==> config.mk <==
export PLATFORM = asap7
export DESIGN_NAME = m_rr_mux
export DESIGN_NICKNAME = d
export VERILOG_FILES = /design/src/rtl/m_rr_mux.sv
export SDC_FILE = /design/constraint.sdc
export NUM_CORES = 1
export LEC_CHECK = 0
export ABC_AREA = 0
export BUFFER_PORTS_ARGS = -buffer_cell BUFx3_ASAP7_75t_R
export CORE_ASPECT_RATIO = 2
export CORE_MARGIN = 1.2
export CORE_UTILIZATION = 35
export CORNER = TC
export CTS_CLUSTER_SIZE = 12
export DETAILED_ROUTE_END_ITERATION = 10
export MAX_ROUTING_LAYER = M5
export PLACE_DENSITY = 0.63
export SYNTH_ARGS = -nofsm -noshare
export SYNTH_HDL_FRONTEND = slang
export SYNTH_SLANG_ARGS = --single-unit
==> constraint.sdc <==
# times in ps, capacitances in fF
create_clock -name w_clk -period 860 [get_ports w_clk]
set_clock_uncertainty 5 [all_clocks]
set_input_delay 86 -clock w_clk [delete_from_list [all_inputs] [get_ports w_clk]]
set_output_delay 86 -clock w_clk [all_outputs]
set_load 0.5 [all_outputs]
==> src/rtl/m_rr_mux.sv <==
// N-channel, W-bit registered multiplexer with round-robin arbitration and valid/ready on both sides.
// Optional RR_MUX_FORCE_SEL_EN adds w_force/w_fsel to override arbitration with a fixed channel.
module m_rr_mux #(
    parameter int W = 8,
    parameter int N = 4,
    localparam int CW = (N > 1) ? $clog2(N) : 1
) (
    input  logic            w_clk,
    input  logic            w_rst,
    input  logic [N-1:0]    w_ivld,
    input  logic [N*W-1:0]  w_idata,
    output logic [N-1:0]    w_irdy,
    output logic            w_ovld,
    output logic [W-1:0]    w_odata,
    output logic [CW-1:0]   w_och,
    input  logic            w_ordy
`ifdef RR_MUX_FORCE_SEL_EN
    ,
    input  logic            w_force,
    input  logic [CW-1:0]   w_fsel
`endif
);

    logic [CW-1:0] ptr_r;
    logic          ovld_r;
    logic [W-1:0]  odata_r;
    logic [CW-1:0] och_r;

    logic          load_s;
    logic          gnt_vld_s;
    logic [CW-1:0] gnt_idx_s;
    logic          xfer_s;
    logic          adv_s;

    // (base + off) mod N for base < N and off < N
    function automatic logic [CW-1:0] wrap_add(input logic [CW-1:0] base, input int off);
        int sum;
        sum = int'(base) + off;
        if (sum >= N) begin
            sum = sum - N;
        end else begin
            sum = sum;
        end
        return CW'(sum);
    endfunction

    assign load_s = !ovld_r || w_ordy;

    // Grant selection: first valid channel at or after the pointer, or the forced channel
    always_comb begin
        gnt_vld_s = 1'b0;
        gnt_idx_s = {CW{1'b0}};
        adv_s     = 1'b1;
`ifdef RR_MUX_FORCE_SEL_EN
        if (w_force) begin
            adv_s = 1'b0;
            if ((int'(w_fsel) < N) && w_ivld[w_fsel]) begin
                gnt_vld_s = 1'b1;
                gnt_idx_s = w_fsel;
            end else begin
                gnt_vld_s = 1'b0;
            end
        end else begin
`endif
            for (int k = 0; k < N; k++) begin
                if (!gnt_vld_s && w_ivld[wrap_add(ptr_r, k)]) begin
                    gnt_vld_s = 1'b1;
                    gnt_idx_s = wrap_add(ptr_r, k);
                end else begin
                    gnt_vld_s = gnt_vld_s;
                end
            end
`ifdef RR_MUX_FORCE_SEL_EN
        end
`endif
    end

    // Ready only reaches w_ordy through load, never from the valids back to the consumer
    assign xfer_s = gnt_vld_s && load_s && !w_rst;
    assign w_irdy = {N{xfer_s}} & (N'(1'b1) << gnt_idx_s);

    // Output stage and round-robin pointer update
    always_ff @(posedge w_clk) begin
        if (w_rst) begin
            ovld_r  <= 1'b0;
            odata_r <= {W{1'b0}};
            och_r   <= {CW{1'b0}};
            ptr_r   <= {CW{1'b0}};
        end else if (load_s) begin
            if (xfer_s) begin
                ovld_r  <= 1'b1;
                odata_r <= w_idata[gnt_idx_s*W +: W];
                och_r   <= gnt_idx_s;
                if (adv_s) begin
                    ptr_r <= wrap_add(gnt_idx_s, 1);
                end else begin
                    ptr_r <= ptr_r;
                end
            end else begin
                ovld_r  <= 1'b0;
                odata_r <= odata_r;
                och_r   <= och_r;
                ptr_r   <= ptr_r;
            end
        end else begin
            ovld_r  <= ovld_r;
            odata_r <= odata_r;
            och_r   <= och_r;
            ptr_r   <= ptr_r;
        end
    end

    assign w_ovld  = ovld_r;
    assign w_odata = odata_r;
    assign w_och   = och_r;

endmodule
==> asap7_excerpts/config.mk <==
# Excerpt of asap7/config.mk
# A value set with ?= is a default, which the design's own settings replace.
export DONT_USE_CELLS          = *x1p*_ASAP7* *xp*_ASAP7*
export DONT_USE_CELLS          += SDF* ICG*
export IO_PLACER_H             ?= M4
export IO_PLACER_V             ?= M5
export MIN_ROUTING_LAYER       ?= M2
export MIN_CLK_ROUTING_LAYER   ?= M4
export MAX_ROUTING_LAYER       ?= M7
==> asap7_excerpts/tech.lef <==
# Excerpt of asap7/lef/asap7_tech_1x_201209.lef
LAYER M1
  TYPE ROUTING ;
  DIRECTION VERTICAL ;
  PITCH 0.036 ;
  WIDTH 0.018 ;
END M1
LAYER M2
  TYPE ROUTING ;
  DIRECTION HORIZONTAL ;
  WIDTH 0.018 ;
  PITCH 0.045 0.036 ;
END M2
LAYER M3
  TYPE ROUTING ;
  DIRECTION VERTICAL ;
  PITCH 0.036 ;
  WIDTH 0.018 ;
END M3
LAYER M4
  TYPE ROUTING ;
  DIRECTION HORIZONTAL ;
  PITCH 0.048 ;
  WIDTH 0.024 ;
END M4
LAYER M5
  TYPE ROUTING ;
  DIRECTION VERTICAL ;
  PITCH 0.048 ;
  WIDTH 0.024 ;
END M5
LAYER M6
  TYPE ROUTING ;
  DIRECTION HORIZONTAL ;
  PITCH 0.064 ;
  WIDTH 0.032 ;
END M6
LAYER M7
  TYPE ROUTING ;
  DIRECTION VERTICAL ;
  PITCH 0.064 ;
  WIDTH 0.032 ;
  TYPE ROUTING ;
  DIRECTION VERTICAL ;
END M7
# Excerpt of asap7/lef/asap7sc7p5t_28_R_1x_220121a.lef
SITE asap7sc7p5t
  CLASS CORE ;
  SIZE 0.054 BY 0.270 ;
END asap7sc7p5t
==> asap7_excerpts/setRC.tcl <==
# Excerpt of asap7/setRC.tcl
# kohm/um and fF/um, for estimates until the routed wires are extracted.
set_layer_rc -layer M2 -resistance 4.62311E-02 -capacitance 1.84542E-01
set_layer_rc -layer M3 -resistance 3.63251E-02 -capacitance 1.53955E-01
set_layer_rc -layer M4 -resistance 2.03083E-02 -capacitance 1.89434E-01
set_layer_rc -layer M5 -resistance 1.93005E-02 -capacitance 1.71593E-01
set_layer_rc -layer M6 -resistance 1.18619E-02 -capacitance 1.76146E-01
set_layer_rc -layer M7 -resistance 1.25311E-02 -capacitance 1.47030E-01
set_wire_rc -signal -resistance 3.23151E-02 -capacitance 1.73323E-01
set_wire_rc -clock -resistance 5.13971E-02 -capacitance 1.44549E-01
==> asap7_excerpts/cells.lib <==
/* Excerpt of the cell library that the flow read, with its values unchanged. Cells: for some kinds
   of gate, the type with the most instances after synthesis of run 1. It also covers part of the
   worst setup path after layout of run 1. Some of that path's arcs have their delay table, in full.
   Where several tables fit an arc's edges, the slowest sets its delay; tables that set no delay on
   this path are left out. The other tables are samples, cut to their first index points. Units and
   nominal conditions, the same in each file, are given once. Everything else is left out. */
/* asap7/lib/NLDM/asap7sc7p5t_INVBUF_RVT_TT_nldm_220122.lib.gz */
library (asap7sc7p5t_INVBUF_RVT_TT_nldm_211120) {
  delay_model : table_lookup;
  capacitive_load_unit (1,ff);
  leakage_power_unit : "1pW";
  time_unit : "1ps";
  voltage_unit : "1V";
  nom_temperature : 25;
  nom_voltage : 0.7;
  operating_conditions (PVT_0P7V_25C) {
    process : 1;
    temperature : 25;
    voltage : 0.7;
  }
  cell (INVx1_ASAP7_75t_R) {
    area : 0.04374;
    leakage_power () {
      value : 51.1588;
    }
    pin (Y) {
      direction : output;
      function : "!A";
    }
    pin (A) {
      direction : input;
      capacitance : 0.619928;
    }
  }
}
/* asap7/lib/NLDM/asap7sc7p5t_OA_RVT_TT_nldm_211120.lib.gz */
library (asap7sc7p5t_OA_RVT_TT_nldm_211120) {
  lu_table_template (delay_template_7x7_x1) {
    variable_1 : input_net_transition;
    variable_2 : total_output_net_capacitance;
  }
  power_lut_template (power_template_7x7_x1) {
    variable_1 : input_transition_time;
    variable_2 : total_output_net_capacitance;
  }
  cell (OA211x2_ASAP7_75t_R) {
    area : 0.11664;
    leakage_power () {
      value : 158.446;
    }
    pin (Y) {
      direction : output;
      function : "(A1 * B * C) + (A2 * B * C)";
      timing () {
        related_pin : "B";
        timing_sense : positive_unate;
        timing_type : combinational;
        when : "(A1 * A2 * C)";
        cell_fall (delay_template_7x7_x1) {
          index_1 ("5, 10, 20, 40, 80, 160, 320");
          index_2 ("1.44, 2.88, 5.76, 11.52, 23.04, 46.08, 92.16");
          values ( \
            "35.09, 39.0991, 45.5272, 56.2338, 75.6081, 113.393, 188.486", \
            "36.8354, 40.8781, 47.2683, 57.9714, 77.4708, 115.231, 190.341", \
            "40.1358, 44.159, 50.5925, 61.3056, 80.8182, 118.601, 193.693", \
            "47.7278, 51.6978, 58.1822, 68.9126, 88.4301, 126.244, 201.343", \
            "61.6576, 65.7377, 72.195, 82.9658, 102.491, 140.269, 215.308", \
            "82.877, 87.5061, 94.5731, 105.796, 125.486, 163.275, 238.28", \
            "113.474, 118.779, 126.622, 138.773, 158.961, 196.839, 271.905" \
          );
        }
      }
      internal_power () {
        related_pin : "C";
        when : "(!A1 * A2 * B)";
        rise_power (power_template_7x7_x1) {
          index_1 ("5, 10");
          index_2 ("1.44, 2.88, 5.76");
          values ( \
            "0.182451, 0.188444, 0.196101", \
            "0.18054, 0.186668, 0.194851" \
          );
        }
      }
    }
    pin (A1) {
      direction : input;
      capacitance : 0.488092;
    }
    pin (A2) {
      direction : input;
      capacitance : 0.516908;
    }
    pin (B) {
      direction : input;
      capacitance : 0.393812;
    }
    pin (C) {
      direction : input;
      capacitance : 0.404454;
    }
  }
}
/* asap7/lib/NLDM/asap7sc7p5t_SEQ_RVT_TT_nldm_220123.lib */
library (asap7sc7p5t_SEQ_RVT_TT_nldm_220123) {
  cell (DFFHQNx1_ASAP7_75t_R) {
    area : 0.2916;
    leakage_power () {
      value : 229.737;
    }
    pin (QN) {
      direction : output;
      function : "IQN";
    }
    pin (CLK) {
      direction : input;
      capacitance : 0.474736;
    }
    pin (D) {
      direction : input;
      capacitance : 0.558822;
    }
    ff (IQN,IQNN) {
      clocked_on : "CLK";
      next_state : "!D";
    }
  }
}
/* asap7/lib/NLDM/asap7sc7p5t_SIMPLE_RVT_TT_nldm_211120.lib.gz */
library (asap7sc7p5t_SIMPLE_RVT_TT_nldm_211120) {
  lu_table_template (delay_template_7x7_x1) {
    variable_1 : input_net_transition;
    variable_2 : total_output_net_capacitance;
  }
  cell (AND3x1_ASAP7_75t_R) {
    area : 0.08748;
    pin (Y) {
      direction : output;
      function : "(A * B * C)";
      timing () {
        related_pin : "B";
        timing_sense : positive_unate;
        timing_type : combinational;
        cell_fall (delay_template_7x7_x1) {
          index_1 ("5, 10, 20, 40, 80, 160, 320");
          index_2 ("0.72, 1.44, 2.88, 5.76, 11.52, 23.04, 46.08");
          values ( \
            "14.5214, 17.1845, 22.0656, 31.499, 50.2182, 87.5521, 162.173", \
            "16.3601, 19.0343, 23.9222, 33.3599, 52.0742, 89.4104, 164.031", \
            "19.7583, 22.4385, 27.3335, 36.799, 55.5242, 92.8715, 167.486", \
            "24.8667, 27.6454, 32.6509, 42.161, 60.903, 98.2612, 172.872", \
            "31.8246, 34.7575, 39.8673, 49.4251, 68.2475, 105.633, 180.242", \
            "41.0039, 44.2734, 49.5903, 59.1919, 78.0458, 115.436, 190.123", \
            "53.179, 56.8929, 62.663, 72.5318, 91.3252, 128.557, 203.362" \
          );
        }
      }
    }
    pin (A) {
      direction : input;
      capacitance : 0.589755;
    }
    pin (B) {
      direction : input;
      capacitance : 0.553015;
    }
    pin (C) {
      direction : input;
      capacitance : 0.55229;
    }
  }
}
* Use of the excerpt's cells after synthesis of run 1
** Instances and area
- OA211x2 :: number 35, total area 4.082 um^2
- INVx1 :: number 18, total area 0.787 um^2
- DFFHQNx1 :: number 13, total area 3.791 um^2
- AND3x1 :: number 7, total area 0.612 um^2
- types not in the excerpt (21) :: number 64, total area 7.363 um^2
- all cells :: number 137, total area 16.636 um^2

* Worst setup path after layout of run 1, arc by arc
Loads are pin plus wire capacitance. Wire resistance can move a delay away from a plain table lookup.
** Launch
- Path kind :: input port to output port
- Arrival at the input port :: 86.0 ps
** Arcs
- BUFx3 :: arc A to Y, transitions fall to fall, wire delay to the input 0.0 ps, input transition 0.1 ps, load 7.22 fF, cell delay 22.2 ps, output arrival 108.2 ps
- OR4x1 :: arc C to Y, transitions fall to fall, wire delay to the input 0.7 ps, input transition 22.0 ps, load 2.84 fF, cell delay 49.7 ps, output arrival 158.6 ps
- AND3x1 :: arc B to Y, transitions fall to fall, wire delay to the input 0.3 ps, input transition 29.3 ps, load 6.95 fF, cell delay 42.8 ps, output arrival 201.8 ps
- OA211x2 :: arc B to Y, transitions fall to fall, wire delay to the input 0.6 ps, input transition 52.8 ps, load 7.26 fF, cell delay 65.2 ps, output arrival 267.5 ps
- AND2x4 :: arc B to Y, transitions fall to fall, wire delay to the input 0.3 ps, input transition 36.2 ps, load 2.11 fF, cell delay 27.8 ps, output arrival 295.7 ps
- BUFx3 :: arc A to Y, transitions fall to fall, wire delay to the input 0.2 ps, input transition 9.1 ps, load 0.67 fF, cell delay 16.8 ps, output arrival 312.7 ps
** At the end point
- Data arrival time :: 312.8 ps
- Required time :: 769.0 ps
- Path slack :: 456.2 ps

==> results.txt, run 1 <==
Final setup fails: 0
RSZ-0062 raised after global routing: false
Fraction of layout cells with a size suffix above 1: 64.13%
Hold Path Stages: 2
IO Pins: 54
R2r setup slk: 559 ps
Top_reg_cell synth: DFFHQNx1
Crit-path max cell delay: 65 ps
Core ar.: 45.42 µm²
Most frequent cells in the layout: BUFx3, OA211x2, INVx1
Worst-skew pair later-pin latency: 42 ps
Fin. max-slew vios: 0
Synth Warn #: 1
Number of setup buffers added after CTS: 0
Starting Density: 36.63%
Largest net degree at the start of global routing: 14
Setup total negative slack: 0 ps
TritonCTS Buffers: 3
PostCTS Resize Cnt: 0
First DRT Iteration DRCs: 72
CTS tree: built
DR WL/cell: 1.846 µm
Layout area overhead: 36.54%
Worst R2R End: w_odata[7]
Cell with the largest stage delay on the worst path: OA211x2
Dpl cells: 250
Chip height: 12.15 µm
Worst r2r src: ptr_r[1]
N_diodes: 0
# hold bufs at CTS: 0
Syn_nets: 176
Leak: 19.45 nW
Global-route wire length before repair: 728 µm
Fillers: 273
Hold slack: 44.94 ps
Pwr dens: 3406 nW/µm²
Worst hold path class: input port to flop
Fraction of registers with async set/reset: 0%
Most common cell after layout, fill and taps aside: BUFx3
Crit path arrival time: 313 ps
Sequence of cells on the critical path: BUFx3, OR4x1, AND3x1, OA211x2, AND2x4, BUFx3
Final Hold Viols: 0
Worst-Margin Slew: 89.15 ps
Die ar.: 88.36 µm²
Drt drc: 0
R2R depth: 5
WP data required: 769 ps
Longest Clk Path Bufs: 2
Synthesized instance count: 137
Hold endpoint: w_ovld
Vias in the first global route: 1625
MaxCap Viol Count: 0
Clock transition at the registers of the reported paths: 24 ps
Gr usage total: 8.600%
Buffers & Inverters on Critical Path: 2
Final net count: 224
Std-Cell Rows: 35
Fin crit share: 46.95%
VDD IR-drop max: 1.039 mV
Tmin final: 403.8 ps
Post-Syn Area per Cell: 0.1214 µm²
CP delay by family, top: simple AND/OR/NAND/NOR gates
Crit. End Element: output pin
Via count: 1534
Die W: 7.274 µm
Most numerous cell on the critical path: BUFx3
Drt via density: 6.039
Detailed-route wire length: 469 µm
Netlist cell types: 25
Pre-Repair DR Iteration Count: 3
DP HPWL: 406.8 µm
H-tree Lvls: 1
Slew headroom: 72.14%
CTS sink cnt: 13
Min-delay src: w_rst
Status: complete, no violations
Final antenna-violating net count: 0
Seq/Total Area, Yosys: 22.79%
Post-Syn Area: 16.64 µm²
Grt ovf: 0
Port bufs: 53
Root Driver: BUFx2
Startpoint Class: input port
CP Class: input port to output pin
Routability cong.: 0.5632
Count of state elements after synthesis: 13
Worst Path Max Fanout: 11
Final Non-Filler Cells: 254
FMAX: 2.477 GHz
## kinds of logic (layout without fill, tap and decap cells)
| family | Yosys count | in the layout | synth area share [%] |
|---|---|---|---|
| AOI/OAI and AO/OA | 73 | 73 | 54.16 |
| buffers and inverters | 28 | 75 | 10.08 |
| DFF | 13 | 13 | 22.79 |
| and+or+nand+nor | 23 | 23 | 12.97 |
## worst max-delay path by stage
stage	startpoint	to	slack [ps]	cells after the start
4_1_cts	w_ivld[1]	w_irdy[2]	458	6
3_5_place_dp	w_ivld[1]	w_irdy[2]	459	6
6_report	w_ivld[1]	w_irdy[2]	456	6
2_1_floorplan	w_ivld[3]	w_irdy[3]	523	6
3_3_place_gp	w_ivld[1]	w_irdy[2]	463	6
5_1_grt	w_ivld[1]	w_irdy[3]	448	6
## worst register-to-register path, delay by kind of cell (launching register included)
kind | cells | stage delay [ps]
buffers and inverters | 1 | 38
AO/OA/AOI/OAI | 4 | 179
flip-flops | 1 | 77
## Yosys cell counts, drive strengths merged (2+ instances only)
cell     n  area (µm²)
OAI21    3      0.3499
OA21     9      0.9185
AO21     6      0.5249
OR2      2      0.1750
NAND2    4      0.3499
OA211   35       4.082
OA22     3      0.4374
DFFHQN  13       3.791
INV     18      0.7873
AOI21    3      0.3499
AO221    7       1.021
BUF     10      0.8894
AO211    2      0.4666
AND2     8      0.7582
AND3     7      0.6124
## state kept, by name, summed over array words and instances, names as in the netlist
| name | count |
|---|---|
| w_odata | 8 |
| ptr_r | 2 |
| w_och | 2 |
| w_ovld | 1 |
## stage by stage
step	power, mW	util (%)	setup WS (ps)	area (µm²)
6_report	0.07738	50.02	456.2	22.72
2_1_floorplan	0.05680	-	523.4	16.64
3_5_place_dp	0.06777	49.37	458.7	22.42
5_1_grt	0.08030	50.02	447.9	22.72
4_1_cts	0.07760	50.02	458.5	22.72
3_3_place_gp	0.06710	49.37	462.5	22.42
## layer usage
metal / GRT usage, % / wire length [µm]
M4: 0.9718 / 14
M5: 4.690 / 49
M2: 10.22 / 139
M6: - / 0
M3: 15.57 / 265
M7: - / 0
## power breakdown
| group | switching [mW] | internal (mW) |
|---|---|---|
| clock network | 0.00567 | 0.00472 |
| logic | 0.0188 | 0.0231 |
| registers | 0.00207 | 0.0231 |
## layout make-up
type                            count  area [µm²]  area share (%)
Tap cell                           70       2.041           8.986
Multi-Input combinational cell     96       11.17           49.17
Sequential cell                    13       3.791           16.69
Timing Repair Buffer               53       4.636           20.41
Clock buffer                        4      0.2916           1.284
Inverter                           18      0.7873           3.466
Power figures use the tool's default switching activity.
==> run 2, diff against run 1 <==
- clock period: 860 -> 410 ps (I/O delays scaled with it)
==> run 2 against run 1 <==
Compared with the run above: power grew 110%; die area did not move; global-route usage fell by 0.39 points; critical path depth shrank 1; sequential share of layout area did not move; clock-buffer cell count stayed put; cell count unchanged; non-clock buffer count did not move; worst setup slack worse by 400 ps; register-to-register slack worse by 440 ps; via count grew 2.8%; design area stayed put.
==> results.txt, run 2 (synthesis results as in run 1) <==
Setup total negative slack: 0 ps (unchanged)
Drt drc: 0 (unchanged)
Pwr dens: 7129 nW/µm² (+110%)
VDD IR-drop max: 2.472 mV (+140%)
Port bufs: 53 (unchanged)
Pre-CTS setup slack: 98.56 ps (-360.1 ps)
Min-delay src: w_rst
Number of setup buffers added after CTS: 0 (unchanged)
Via count: 1577 (+2.8%)
Final net count: 224 (unchanged)
Std-Cell Rows: 35 (unchanged)
Most frequent cells in the layout: BUFx3, OA211x2, INVx1
Worst R2R End: w_odata[7]
Worst Path Max Fanout: 10 (-1)
Worst-skew pair later-pin latency: 42 ps (about the same)
Hold endpoint: w_ovld
Slew headroom: 73.47% (+1.3 points)
RSZ-0062 raised after global routing: false
Root Driver: BUFx2
Largest register FFs: 8 (unchanged)
Crit-path max cell delay: 75 ps (+9 ps)
R2r setup slk: 116 ps (-444 ps)
Crit. End Element: output pin
TritonCTS Buffers: 3 (unchanged)
Pre-Repair DR Iteration Count: 4 (+1)
Starting Density: 36.63% (unchanged)
Drt via density: 6.209 (+2.8%)
CTS sink cnt: 13 (unchanged)
Detailed-route wire length: 458 µm (-2.3%)
Tmin final: 349.1 ps
Final antenna-violating net count: 0 (unchanged)
DR WL/cell: 1.803 µm (-2.3%)
Cell with the largest stage delay on the worst path: DFFHQNx1
Die W: 7.274 µm (unchanged)
R2R depth: 5 (unchanged)
MaxCap Viol Count: 0 (unchanged)
Fraction of layout cells with a size suffix above 1: 64.13% (unchanged)
IO Pins: 54 (unchanged)
Die ar.: 88.36 µm² (unchanged)
Chip height: 12.15 µm (unchanged)
Worst-Margin Slew: 84.91 ps (-4.236 ps)
Global-route wire length before repair: 709 µm (-2.6%)
CP delay by family, top: compound AO/OA/AOI/OAI gates
WP data required: 364 ps (-405 ps)
FMAX: 2.864 GHz
CP Class: flop to output pin
Startpoint Class: flop
Fin. max-slew vios: 0 (unchanged)
Vias in the first global route: 1598 (-1.7%)
N_diodes: 0 (unchanged)
Gr usage total: 8.210% (-0.39 points)
Largest net degree at the start of global routing: 14 (unchanged)
H-tree Lvls: 1 (unchanged)
Fillers: 279 (+2.2%)
Clock transition at the registers of the reported paths: 25 ps (about the same)
Final Non-Filler Cells: 254 (unchanged)
Worst r2r src: ptr_r[1]
Fin crit share: 85.15%
Final setup margin: 60.89 ps (-395.3 ps)
First DRT Iteration DRCs: 50 (-31%)
Hold Path Stages: 2 (unchanged)
Dpl cells: 250 (unchanged)
Final setup fails: 0 (unchanged)
Most common cell after layout, fill and taps aside: BUFx3
Leak: 19.45 nW (unchanged)
Layout area overhead: 36.54% (unchanged)
Grt ovf: 0 (unchanged)
Worst hold path class: input port to flop
Status: complete, no violations
DP HPWL: 400.7 µm (-1.5%)
Sequence of cells on the critical path: INVx1, OA211x2, OA21x2, AND2x2, BUFx3
Crit path arrival time: 303 ps (-10 ps)
Final Hold Viols: 0 (unchanged)
CTS tree: built
Longest Clk Path Bufs: 2 (unchanged)
Routability cong.: 0.5810 (+3.2%)
Buffers & Inverters on Critical Path: 2 (unchanged)
# hold bufs at CTS: 0 (unchanged)
PostCTS Resize Cnt: 0 (unchanged)
Core ar.: 45.42 µm² (unchanged)
[run 2: cell counts in the layout (fill, tap and decap cells not counted)]
Identical to the previous run, type by type.
[run 2: layer usage]
layer	wire (µm)	share of wire, %	GRT usage, %	vias to the layer above
M1	-	-	-	622
M2	131	29	9.655	807
M4	25	5.5	1.215	44
M3	248	54	14.41	104
M7	0	0	-	-
M5	53	12	4.920	0
M6	0	0	-	0
[run 2: worst reg2reg max path, stage by stage (launching register included)]
cell and delay, ps:
DFFHQNx1 75, INVx1 36, OA211x2 60, OA21x2 42
AO32x1 37, AO222x2 39
[run 2: area by class of cell]
cell class,instances,area (µm²),area share [%]
Clock buffer,4,0.2916,1.284
Inverter,18,0.7873,3.466
Multi-Input combinational cell,96,11.17,49.17
Sequential cell,13,3.791,16.69
Tap cell,70,2.041,8.986
Timing Repair Buffer,53,4.636,20.41
[run 2: per-stage QoR]
stage               util [%]  area, µm²  hold slack, ps  power, mW
floorplan                  -      16.64           30.71     0.1191
global placement       49.37      22.42           49.18     0.1407
detailed placement     49.37      22.42           49.15     0.1417
CTS                    50.02      22.72           1.077     0.1625
global route           50.02      22.72          0.8591     0.1680
finish                 50.02      22.72           1.582     0.1619
[run 2: how the worst max path moves through the flow]
stage | end | slack (ps) | cells after the start | startpoint
CTS | w_irdy[3] | 61 | 5 | ptr_r[1]
floorplan | w_odata[7] | 126 | 6 | ptr_r[1]
finish | w_irdy[3] | 61 | 5 | ptr_r[1]
global placement | w_irdy[2] | 103 | 6 | w_ivld[1]
detailed placement | w_irdy[2] | 99 | 6 | w_ivld[1]
global route | w_irdy[0] | 47 | 5 | ptr_r[1]
[run 2: where the power goes]
part | switching (mW) | total, mW | leakage, nW | internal, mW
clock network | 0.0121 | 0.0220 | 0.273 | 0.00990
logic | 0.0390 | 0.0874 | 16.2 | 0.0484
registers | 0.00411 | 0.0525 | 2.94 | 0.0484
==> run 3, diff against run 2 <==
- CORE_ASPECT_RATIO: 2 -> 1.75
==> run 3 against run 2 <==
Compared with the run above: design area shrank 0.19%; die area decreased by 0.78%; register-to-register slack got worse by 3 ps; non-clock buffer count grew 1; cell count decreased by 1.2%; first-iteration DRC count fell by 12%; largest cell class unchanged; critical path type unchanged; global-route usage down 0.32 points; utilization shrank 0.41 points; flip-flop and latch count stayed put.
==> results.txt, run 3 (synthesis results as in run 1) <==
Status: complete, no violations
GR Util M4: 1.457% (+0.24 points)
Drt via density: 6.147 (-0.99%)
Final setup fails: 0 (unchanged)
IO Pins: 54 (unchanged)
Vias in the first global route: 1547 (-3.2%)
Die ar.: 87.67 µm² (-0.78%)
N_diodes: 0 (unchanged)
CP delay by family, top: compound AO/OA/AOI/OAI gates
Fillers: 272 (-2.5%)
Most common cell after layout, fill and taps aside: BUFx3
Fin. max-slew vios: 0 (unchanged)
Largest net degree at the start of global routing: 14 (unchanged)
Crit. End Element: output pin
Worst-Margin Slew: 86.57 ps (+1.656 ps)
PostCTS Resize Cnt: 0 (unchanged)
FMAX: 2.856 GHz (-0.29%)
Largest register FFs: 8 (unchanged)
Pre-Repair DR Iteration Count: 4 (unchanged)
Final Hold Viols: 0 (unchanged)
RSZ-0062 raised after global routing: false
Final net count: 225 (+0.45%)
MaxCap Viol Count: 0 (unchanged)
Buffers & Inverters on Critical Path: 2 (unchanged)
CTS sink cnt: 13 (unchanged)
Clock transition at the registers of the reported paths: 24 ps (-2 ps)
Core ar.: 45.71 µm² (+0.64%)
TritonCTS Buffers: 3 (unchanged)
Layout area overhead: 36.28%
Die W: 7.611 µm (+4.6%)
Startpoint Class: flop
Final antenna-violating net count: 0 (unchanged)
Fraction of layout cells with a size suffix above 1: 64.32% (+0.19 points)
DP HPWL: 385.3 µm (-3.8%)
Most frequent cells in the layout: BUFx3, OA211x2, INVx1
M2 Track Usage GR: 10.06% (+0.41 points)
Root Driver: BUFx2
Longest Clk Path Bufs: 2 (unchanged)
Power Total: 0.1617 mW (-0.16%)
Tmin final: 350.1 ps (+1.015 ps)
CP Class: flop to output pin
First DRT Iteration DRCs: 44 (-12%)
CTS tree: built
Cell with the largest stage delay on the worst path: DFFHQNx1
Via count: 1543 (-2.2%)
Worst-skew pair later-pin latency: 41 ps (about the same)
Slew headroom: 72.95% (-0.52 points)
Routability cong.: 0.5125 (-12%)
Detailed-route wire length: 441 µm (-3.7%)
Setup total negative slack: 0 ps (unchanged)
Pwr dens: 7131 nW/µm² (about the same)
Std-Cell Rows: 33 (-5.7%)
Grt ovf: 0 (unchanged)
M3 usage: 14.33% (-0.082 points)
Leak: 19.52 nW (+0.35%)
Drt drc: 0 (unchanged)
Gr usage total: 7.888% (-0.32 points)
Port bufs: 53 (unchanged)
Worst hold path class: input port to flop
H-tree Lvls: 1 (unchanged)
DR WL/cell: 1.757 µm (-2.6%)
Crit-path max cell delay: 74 ps (about the same)
Starting Density: 36.40% (-0.23 points)
Worst Path Max Fanout: 10 (unchanged)
VDD IR-drop max: 2.514 mV (+1.7%)
Fin crit share: 85.40% (+0.25 points)
WP data required: 364 ps (about the same)
Crit path arrival time: 304 ps (about the same)
Chip height: 11.52 µm (-5.2%)
GRT Max-Usage Layer: M3
Sequence of cells on the critical path: INVx1, OA211x2, OA21x2, AND2x2, BUFx3
Global-route wire length before repair: 689 µm (-2.8%)
run 3: report_power, final:
part / leakage (nW) / switching, mW / internal (mW)
clock network: 0.273 / 0.0119 / 0.00990
registers: 2.94 / 0.00412 / 0.0484
logic: 16.3 / 0.0388 / 0.0485
total: 19.5 / 0.0549 / 0.107
run 3: repair_timing:
action / 4_1_cts / 5_1_grt
endpoints found under the hold margin: 0 / 1
hold buffers: 0 / 1
setup buffers: 0 / 0
run 3: worst paths after layout:
| kind | slack [ps] | depth (start not counted) | endpoint | start |
|---|---|---|---|---|
| max | 60 | 5 | w_irdy[3] | ptr_r[1] |
| min | 17 | 3 | w_ovld | w_rst |
| max reg2reg | 113 | 5 | w_odata[7] | ptr_r[1] |
| min reg2reg | 61 | 2 | w_och[1] | w_och[1] |
run 3: metal layers:
metal	routed length [µm]	share of wire (%)
M3	243	55
M5	35	7.9
M2	136	31
M7	0	0
M4	25	5.7
M6	0	0
run 3: worst min-delay path: cells and delay by family:
kind	cells	cell delay [ps]
buffers and inverters	2	30
AOI/OAI and AO/OA	1	8
run 3: stage by stage:
stage | util, % | instances | worst slack (ps) | cell area [µm²] | hold slack, ps
3_5_place_dp | 48.80 | 246 | 97.61 | 22.31 | 49.43
3_3_place_gp | 48.80 | 246 | 102.9 | 22.31 | 49.16
4_1_cts | 49.44 | 250 | 60.19 | 22.60 | 1.022
6_report | 49.60 | 251 | 59.87 | 22.67 | 17.09
5_1_grt | 49.60 | 251 | 48.74 | 22.67 | 16.35
2_1_floorplan | - | 137 | 125.7 | 16.64 | 30.71
run 3: layout make-up:
cell class	count	area, µm²	area share [%]
clock buffers	4	0.2916	1.286
inverters	18	0.7873	3.473
multi-input cells	96	11.17	49.26
flip-flops and latches	13	3.791	16.72
well taps	66	1.925	8.489
repair buffers	54	4.709	20.77
